===== config.mk =====
export PLATFORM = asap7
export DESIGN_NAME = shared_sop_engine
export DESIGN_NICKNAME = d
export VERILOG_FILES = /design/src/rtl/shared_sop_pkg.sv /design/src/rtl/sop_product_term.sv /design/src/rtl/shared_sop_engine.sv
export SDC_FILE = /design/constraint.sdc
export NUM_CORES = 1
export LEC_CHECK = 0
export ABC_AREA = 1
export BUFFER_PORTS_ARGS = -buffer_cell BUFx2_ASAP7_75t_R
export CORE_ASPECT_RATIO = 0.8
export CORE_MARGIN = 1
export CORE_UTILIZATION = 50
export CORNER = TC
export CTS_BUF_LIST = BUFx4_ASAP7_75t_R BUFx8_ASAP7_75t_R BUFx16f_ASAP7_75t_R
export DETAILED_ROUTE_END_ITERATION = 8
export HOLD_SLACK_MARGIN = 6.0
export MAX_ROUTING_LAYER = M5
export PLACE_DENSITY = 0.82
export SETUP_SLACK_MARGIN = 50.0
export SLEW_MARGIN = 15
export SYNTH_ARGS = -nofsm -noshare
export SYNTH_HDL_FRONTEND = slang
export SYNTH_SLANG_ARGS = --single-unit

===== constraint.sdc =====
# times in ps, capacitances in fF
create_clock -name clk -period 465 [get_ports clk]
set_input_delay 23.25 -clock clk [delete_from_list [all_inputs] [get_ports clk]]
set_output_delay 23.25 -clock clk [all_outputs]
set_load 1 [all_outputs]

===== src/rtl/shared_sop_pkg.sv =====
// Shared types and helpers for the runtime-programmable SOP engine.
// The optional error checker is enabled by defining SOP_ERR_CHECK_EN.
package shared_sop_pkg;

  typedef enum logic [1:0] {
    UNCONF = 2'd0,
    LOAD   = 2'd1,
    RUN    = 2'd2
  } sop_state_e;

  localparam int unsigned POP_W = 32;

  localparam int DEF_N_IN   = 4;
  localparam int DEF_N_OUT  = 3;
  localparam int DEF_N_PROD = 4;
  localparam int DEF_LPP    = 2;
  localparam int DEF_ET     = 1;

  // One config beat is {act, neg, pos}.
  function automatic int cfg_beat_w(input int n_in, input int n_out);
    return 2 * n_in + n_out;
  endfunction

  function automatic int unsigned popcount(input logic [POP_W-1:0] v);
    int unsigned n;
    n = 0;
    for (int i = 0; i < POP_W; i++) n = n + {31'd0, v[i]};
    return n;
  endfunction

endpackage


===== src/rtl/sop_product_term.sv =====
// One shared product: AND of the literals selected by pos (true) and neg (complemented).
// An empty mask or more than LPP literals yields a constant-0 product.
module sop_product_term
  import shared_sop_pkg::*;
#(
  parameter int N_IN = DEF_N_IN,
  parameter int LPP  = DEF_LPP
) (
  input  logic [N_IN-1:0] pos,
  input  logic [N_IN-1:0] neg,
  input  logic [N_IN-1:0] lits,
  output logic            prod,
  output logic            lpp_viol
);

  assign lpp_viol = popcount(POP_W'(pos | neg)) > LPP;

  // A bit set in both masks can never be satisfied, so overlap gives 0 without extra logic.
  assign prod = ~lpp_viol && (|(pos | neg))
             && ((lits & pos) == pos) && ((~lits & neg) == neg);

endmodule


===== src/rtl/shared_sop_engine.sv =====
// Two-stage shared-product SOP evaluator with a beat-per-product config loader.
// Define SOP_ERR_CHECK_EN to compare each result against the exact sum of the two input halves.
module shared_sop_engine
  import shared_sop_pkg::*;
#(
  parameter int N_IN   = DEF_N_IN,
  parameter int N_OUT  = DEF_N_OUT,
  parameter int N_PROD = DEF_N_PROD,
  parameter int LPP    = DEF_LPP,
  parameter int ET     = DEF_ET
) (
  input  logic                                   clk,
  input  logic                                   rst,
  input  logic                                   cfg_valid,
  output logic                                   cfg_ready,
  input  logic [cfg_beat_w(N_IN, N_OUT)-1:0]     cfg_data,
  output logic                                   cfg_err,
  input  logic                                   in_valid,
  output logic                                   in_ready,
  input  logic [N_IN-1:0]                        in_data,
  output logic                                   out_valid,
  input  logic                                   out_ready,
  output logic [N_OUT-1:0]                       out_data,
  output logic                                   err_flag,
  output logic [15:0]                            err_count
);

  localparam int CNT_W = (N_PROD > 1) ? $clog2(N_PROD) : 1;

  if (N_IN < 2 || (N_IN % 2) != 0) begin : g_bad_n_in
    $error("shared_sop_engine: N_IN must be even and >= 2");
  end

  sop_state_e       state, state_nx;
  logic [CNT_W-1:0] beat_cnt, beat_idx;
  logic [N_IN-1:0]  pos_q [N_PROD];
  logic [N_IN-1:0]  neg_q [N_PROD];
  logic [N_OUT-1:0] act_q [N_PROD];
  logic [N_PROD-1:0] prod_vec, viol_vec, s1_prod;
  logic [N_OUT-1:0] or_vec;
  logic             s1_valid, s1_adv, s2_adv, pipe_empty, cfg_fire, in_fire, last_beat;

  assign pipe_empty = ~s1_valid & ~out_valid;
  assign s2_adv     = ~out_valid | out_ready;
  assign s1_adv     = ~s1_valid | s2_adv;
  assign cfg_ready  = ~rst & ((state != RUN) | pipe_empty);
  assign cfg_fire   = cfg_valid & cfg_ready;
  assign in_ready   = (state == RUN) & ~cfg_valid & s1_adv;
  assign in_fire    = in_valid & in_ready;
  assign beat_idx   = (state == LOAD) ? beat_cnt : '0;
  assign last_beat  = beat_idx == CNT_W'(N_PROD - 1);

  // Config is wiped on LOAD entry, so the OR of per-product violations is sticky for one load.
  assign cfg_err = |viol_vec;

  // NOTE: combinational blocks assign every output a default first so no latch is inferred.
  always_comb begin
    state_nx = state;
    if (cfg_fire) state_nx = last_beat ? RUN : LOAD;
  end

  // NOTE: configuration storage is reset because an unloaded engine must read as all-zero products.
  always_ff @(posedge clk or posedge rst) begin
    if (rst) begin
      state    <= UNCONF;
      beat_cnt <= '0;
      for (int k = 0; k < N_PROD; k++) begin
        pos_q[k] <= '0;
        neg_q[k] <= '0;
        act_q[k] <= '0;
      end
    end else begin
      // NOTE: sequential state uses non-blocking assignments; the later write to beat_idx wins over the wipe.
      state <= state_nx;
      if (cfg_fire) begin
        beat_cnt <= last_beat ? '0 : beat_idx + 1'b1;
        if (state != LOAD) begin
          for (int k = 0; k < N_PROD; k++) begin
            pos_q[k] <= '0;
            neg_q[k] <= '0;
            act_q[k] <= '0;
          end
        end
        pos_q[beat_idx] <= cfg_data[N_IN-1:0];
        neg_q[beat_idx] <= cfg_data[2*N_IN-1:N_IN];
        act_q[beat_idx] <= cfg_data[2*N_IN +: N_OUT];
      end
    end
  end

  for (genvar k = 0; k < N_PROD; k++) begin : g_term
    sop_product_term #(.N_IN(N_IN), .LPP(LPP)) u_term (
      .pos      (pos_q[k]),
      .neg      (neg_q[k]),
      .lits     (in_data),
      .prod     (prod_vec[k]),
      .lpp_viol (viol_vec[k])
    );
  end

  always_comb begin
    or_vec = '0;
    for (int j = 0; j < N_OUT; j++)
      for (int k = 0; k < N_PROD; k++)
        or_vec[j] = or_vec[j] | (s1_prod[k] & act_q[k][j]);
  end

  always_ff @(posedge clk or posedge rst) begin
    if (rst) begin
      s1_valid  <= 1'b0;
      s1_prod   <= '0;
      out_valid <= 1'b0;
      out_data  <= '0;
    end else begin
      if (s1_adv) begin
        s1_valid <= in_fire;
        s1_prod  <= prod_vec;
      end
      if (s2_adv) begin
        out_valid <= s1_valid;
        out_data  <= s1_valid ? or_vec : '0;
      end
    end
  end

`ifdef SOP_ERR_CHECK_EN
  if (N_OUT != N_IN / 2 + 1) begin : g_bad_n_out
    $error("shared_sop_engine: SOP_ERR_CHECK_EN requires N_OUT == N_IN/2+1");
  end

  logic [N_IN-1:0]  s1_in;
  logic [N_OUT-1:0] exact, diff;
  logic             err_nx;

  assign exact  = N_OUT'(s1_in[N_IN/2-1:0]) + N_OUT'(s1_in[N_IN-1:N_IN/2]);
  assign diff   = (or_vec >= exact) ? or_vec - exact : exact - or_vec;
  assign err_nx = diff > N_OUT'(ET);

  always_ff @(posedge clk or posedge rst) begin
    if (rst) begin
      s1_in     <= '0;
      err_flag  <= 1'b0;
      err_count <= '0;
    end else begin
      if (s1_adv) s1_in <= in_data;
      if (s2_adv) err_flag <= s1_valid & err_nx;
      if (out_valid && out_ready && err_flag && err_count != 16'hFFFF)
        err_count <= err_count + 16'd1;
    end
  end
`else
  if (ET < 0) begin : g_bad_et
    $error("shared_sop_engine: ET must be non-negative");
  end

  assign err_flag  = 1'b0;
  assign err_count = '0;
`endif

endmodule


---- Word-level counts from Yosys, hierarchy flattened ----
Cells that the tools add are included.
word-level totals
  flip-flop bits (word level) ............. 57
  input bits .............................. 20
  output and inout bits ................... 24
operators by class
  $add $sub $neg .......................... 125
  magnitude comparators ................... 6
  equality and inequality tests ........... 13
  multiplexer cells ....................... 17
  bitwise gates (word level) .............. 56
  reduce and logical (&&, ||, !) cells .... 18
operator list
  operator                                                               number
  32-bit by 1-bit adder with 32-bit output, second input constant        112
  32-bit by 1-bit adder with 32-bit output                               8
  32-bit by 2-bit > comparator with 1-bit output, second input constant  4
  16-bit 2-to-1 mux                                                      4
  4-bit AND                                                              8
  16-bit bitwise mux                                                     2
  4-bit equality test                                                    8
  4-bit bitwise OR                                                       8
  12-bit 2-to-1 mux                                                      2
  4-bit OR reduction                                                     5
  1-bit AND                                                              18
  1-bit logical AND                                                      13
  12-bit bitwise mux                                                     1
  1-bit bitwise OR                                                       12
  1-bit by 1-bit adder with 2-bit output                                 4
  4-bit demux with 2-bit select                                          1
  1-bit inverter                                                         8
  3-bit demux with 2-bit select                                          1
  2-bit 2-to-1 mux                                                       3
  3-bit 2-to-1 mux                                                       2
  2-bit equality test, second input constant                             2
  4-bit 2-to-1 mux                                                       1
  4-bit inverter                                                         1
  3-bit greater-or-equal comparator, second input constant               1
  6 further kinds                                                        6

---- Depth between registers and ports, before layout ----
  depth in word-level cells ............... 37
  depth in mapped cells ................... 8

---- Modules after synthesis ----
Synthesis repeated with hierarchy kept, for this count alone.
second synthesis, totals
  cells, all modules ...................... 470
  area total of the unflattened synthesis .. 62.694 um^2
modules (own cells, without submodules)
  module             instances  cells an instance  area an instance (um^2)  seq. area each (um^2)
  shared_sop_engine  1          354                50.214                   21.608
  sop_product_term   4          29                 3.120                    0.000

---- Worst setup path after synthesis ----
No wires, ideal clock.
  path type ............................... input -> register
  start ................................... input rst
  end ..................................... register act_q[3] in the netlist's numbering
  data arrival time ....................... 355.4 ps
  path slack .............................. 82.4 ps
  stages on the path ...................... 6
  path buffers ............................ 1
  cell sequence ........................... INVx1 > OAI21x1 > NOR2x2 > NAND2x1 > BUFx3 > OAI21x1
on the way
  word-level cells in the longest chain between the ends .. 3
ends and longest elaborated chain
  what                            RTL line                 RTL
  start: declaration              shared_sop_engine.sv:13  input logic rst,
  1-bit inverter                  shared_sop_engine.sv:46  assign cfg_ready = ~rst & ((state != RUN) | pipe_empty);
  1-bit AND                       shared_sop_engine.sv:46
  1-bit AND                       shared_sop_engine.sv:47  assign cfg_fire = cfg_valid & cfg_ready;
  end signal: indexed assignment  shared_sop_engine.sv:86  act_q[beat_idx] <= cfg_data[2*N_IN +: N_OUT];
  end: declaration                shared_sop_engine.sv:38  logic [N_OUT-1:0] act_q [N_PROD];
Every way passes these cells.
A chain may end at the register's enable or synchronous reset.

---- Final worst setup path ----
  start ................................... register out_valid
  end ..................................... output in_ready
on the way
  word-level cells in the longest chain between the ends .. 4
ends and longest elaborated chain
  what                      RTL line                  RTL
  start: declaration        shared_sop_engine.sv:21   output logic out_valid,
  start signal: assignment  shared_sop_engine.sv:120  out_valid <= s1_valid;
  1-bit inverter            shared_sop_engine.sv:44   assign s2_adv = ~out_valid | out_ready;
  1-bit bitwise OR          shared_sop_engine.sv:44
  1-bit bitwise OR          shared_sop_engine.sv:45   assign s1_adv = ~s1_valid | s2_adv;
  1-bit AND                 shared_sop_engine.sv:48   assign in_ready = (state == RUN) & ~cfg_valid & s1_adv;
  end: declaration          shared_sop_engine.sv:19   output logic in_ready,
Every way passes these cells.

==> results.txt <==
status: finished clean
#FFs+latches synth: 57
Top-Level Pins: 44
most frequent cells in the layout: OAI21x1 (96), INVx1 (70), NAND2x1 (66)
M2 WL: 363 um
Worst EP arrival: 308 ps
post-layout power: 744 uW
main flop type after synthesis: DFFASRHQNx1
chip width: 13.7 um
Routed WL: 982 um
CTS buffer count: 9
fin crit period: 332 ps
Synth top area share: 39.5%
mapped cell area: 54.7 um^2
DP Area: 57.5 um^2
Netlist cell types: 28
peak supply drop: 0.00272 V
final setup vio count: 0
layout cell share with drive strength beyond 1: 15.6%
largest net degree at the start of global routing: 58
Final ANT Viol Nets: 0
Chip Height: 11.4 um
Via Count: 3541
most frequent CP cell: INVx4
P&R area growth vs syn: 9.68%
final core utilization: 56.3%
Syn Inst Count: 400
period utilisation layout: 71.3%
vias in the first global route: 3393
CTS H-tree depth: 3
Power Density: 12400 nW/um^2
launching point of the worst reg2reg path: s1_valid
post-DP HPWL: 746 um
worst reg-to-reg path cell count: 6
# rows: 34
routed length on M4: 82 um
Design Area, Final: 60.0 um^2
clock latency on the worst-skew pair: 62 ps
Post-CTS Resized: 0
critical path type: flop to output pin
CP Launch Type: flop
Slowest cell on crit path: DFFASRHQNx1
clk_skew: 3.77 ps
clock-pin slew on the worst setup and hold paths: 21 ps
Max Cap Viol: 0
RSZ-0062 raised after global routing: no
setup slack, reg-to-reg: 146 ps
Slew @ Worst Pin: 196 ps
DR WL/cell: 1.73 um
crit path cell chain: INVx4 -> NAND2x1 -> NOR2x1 -> INVx4 -> AND2x2 -> BUFx2
Pleak: 0.0363 uW
crit path max fanout: 6
Hold WC Path Type: primary input to asynchronous set/reset pin
clk sink count: 57
WP data required: 442 ps
CTS tree: built
Remaining DRCs: 0
Routed M3 length: 504 um
Seq/Total Area, Yosys: 39.5%
post-DR vias/cell: 6.23
Final Net Count: 515
ranking of synthesized cells by area: DFFASRHQNx1 (40%), OAI21x1 (20%), NAND2x1 (11%)
Pre-antenna DRT Iters: 4
area leader, netlist: DFFASRHQNx1
clock buffer depth: 2
commonest non-fill, non-tap cell in the layout: OAI21x1
first-pass GRT wire length: 1.61 mm
Core Footprint: 107 um^2
crit path from: out_valid
starting density of the core: 51.3%
n_diodes: 0
gpl congestion: 0.609
gr ovfl total: 0
Slew HR: 38.8%
max incr delay on CP: 77 ps
RR Endpoint: pos_q[9]
syn avg cell area: 0.137 um^2
synthesis warning total: 1
Root Buffer Master: BUFx4
final hold vios: 0
final setup TNS: 0 ps
asr flop ratio synth: 100%
GRT Util Overall: 10.7%
fmax: 3020 MHz
Port Buf Inserts: 26
Slew Viols, Final: 0
CP endpoint kind: output pin
DRT iter0 DRCs: 59
DIE AREA: 155 um^2
## registers in the layout (all words and copies together), names as in the netlist
name and flops:
act_q 12, state 2, out_valid 1, beat_cnt 2, out_data 3, s1_prod 4, pos_q 16, s1_valid 1
neg_q 16
## cell type report
cell class	instances	area [um^2]
Multi-Input combinational cell	235	25.2
Tie cell	74	3.24
Sequential cell	57	21.6
Inverter	75	3.41
Clock buffer	9	0.919
Timing Repair Buffer	43	3.16
Clock inverter	7	0.437
Tap cell	68	1.98
Fill cell	562	46.6
## worst max-delay path: cells and delay by family (launching register included)
family	cells	cell delay, ps
buf+inv	3	58
flops	1	77
simple gates	3	109
## power by group
group,switching (uW),internal [uW]
registers,41.2,201
clock network,55.1,39.0
logic,276,133
## cells by family (layout without fill, tap and decap cells)
family | Yosys count | after routing | synth area share (%)
AO/OA/AOI/OAI | 123 | 123 | 26.8
other | 2 | 74 | 0.160
buffers and inverters | 106 | 134 | 14.2
AND/OR/NAND/NOR | 112 | 112 | 19.3
flip-flops | 57 | 57 | 39.5
## per-stage QoR
stage / setup slack [ps] / hold WS [ps] / instances
after floorplan: 82.4 / 30.5 / 472
after global placement: 157 / 47.4 / 537
after detailed placement: 152 / 47.4 / 537
after CTS: 129 / 8.47 / 568
after global routing: 114 / 7.79 / 568
final: 133 / 7.75 / 568
## timing repair
action,in CTS,in global routing
hold buffers,15,0
endpoints found under the hold margin,49,0
setup buffers,0,0
## synthesized netlist by cell type (2+ instances only)
| master | n |
|---|---|
| AOI22x1 | 4 |
| NAND2x1 | 66 |
| AND2x2 | 4 |
| OAI21x1 | 96 |
| DFFASRHQNx1 | 57 |
| NOR2x1 | 29 |
| BUFx16f | 4 |
| AO22x1 | 6 |
| INVx2 | 2 |
| INVx1 | 71 |
| OAI22x1 | 8 |
| INVx4 | 2 |
| OA21x2 | 6 |
| BUFx4f | 2 |
| BUFx12f | 5 |
| NAND3x1 | 4 |
| AO21x1 | 2 |
| NOR3x1 | 4 |
| BUFx2 | 18 |
| NAND2x2 | 2 |
## worst max path at each step
stage | to
after floorplan | act_q[3]
after global placement | neg_q[13]
after detailed placement | pos_q[12]
after CTS | in_ready
after global routing | in_ready
final | in_ready
## layer usage
metal  up-vias  GRT usage [%]  part of all wire, %
M1        1361              -                    -
M2        1967           17.6                   37
M3         180           17.7                   51
M4          33           2.59                  8.4
M5           0           2.03                  3.2
M6           0              -                    0
M7           -              -                    0
Power figures use the tool's default switching activity.
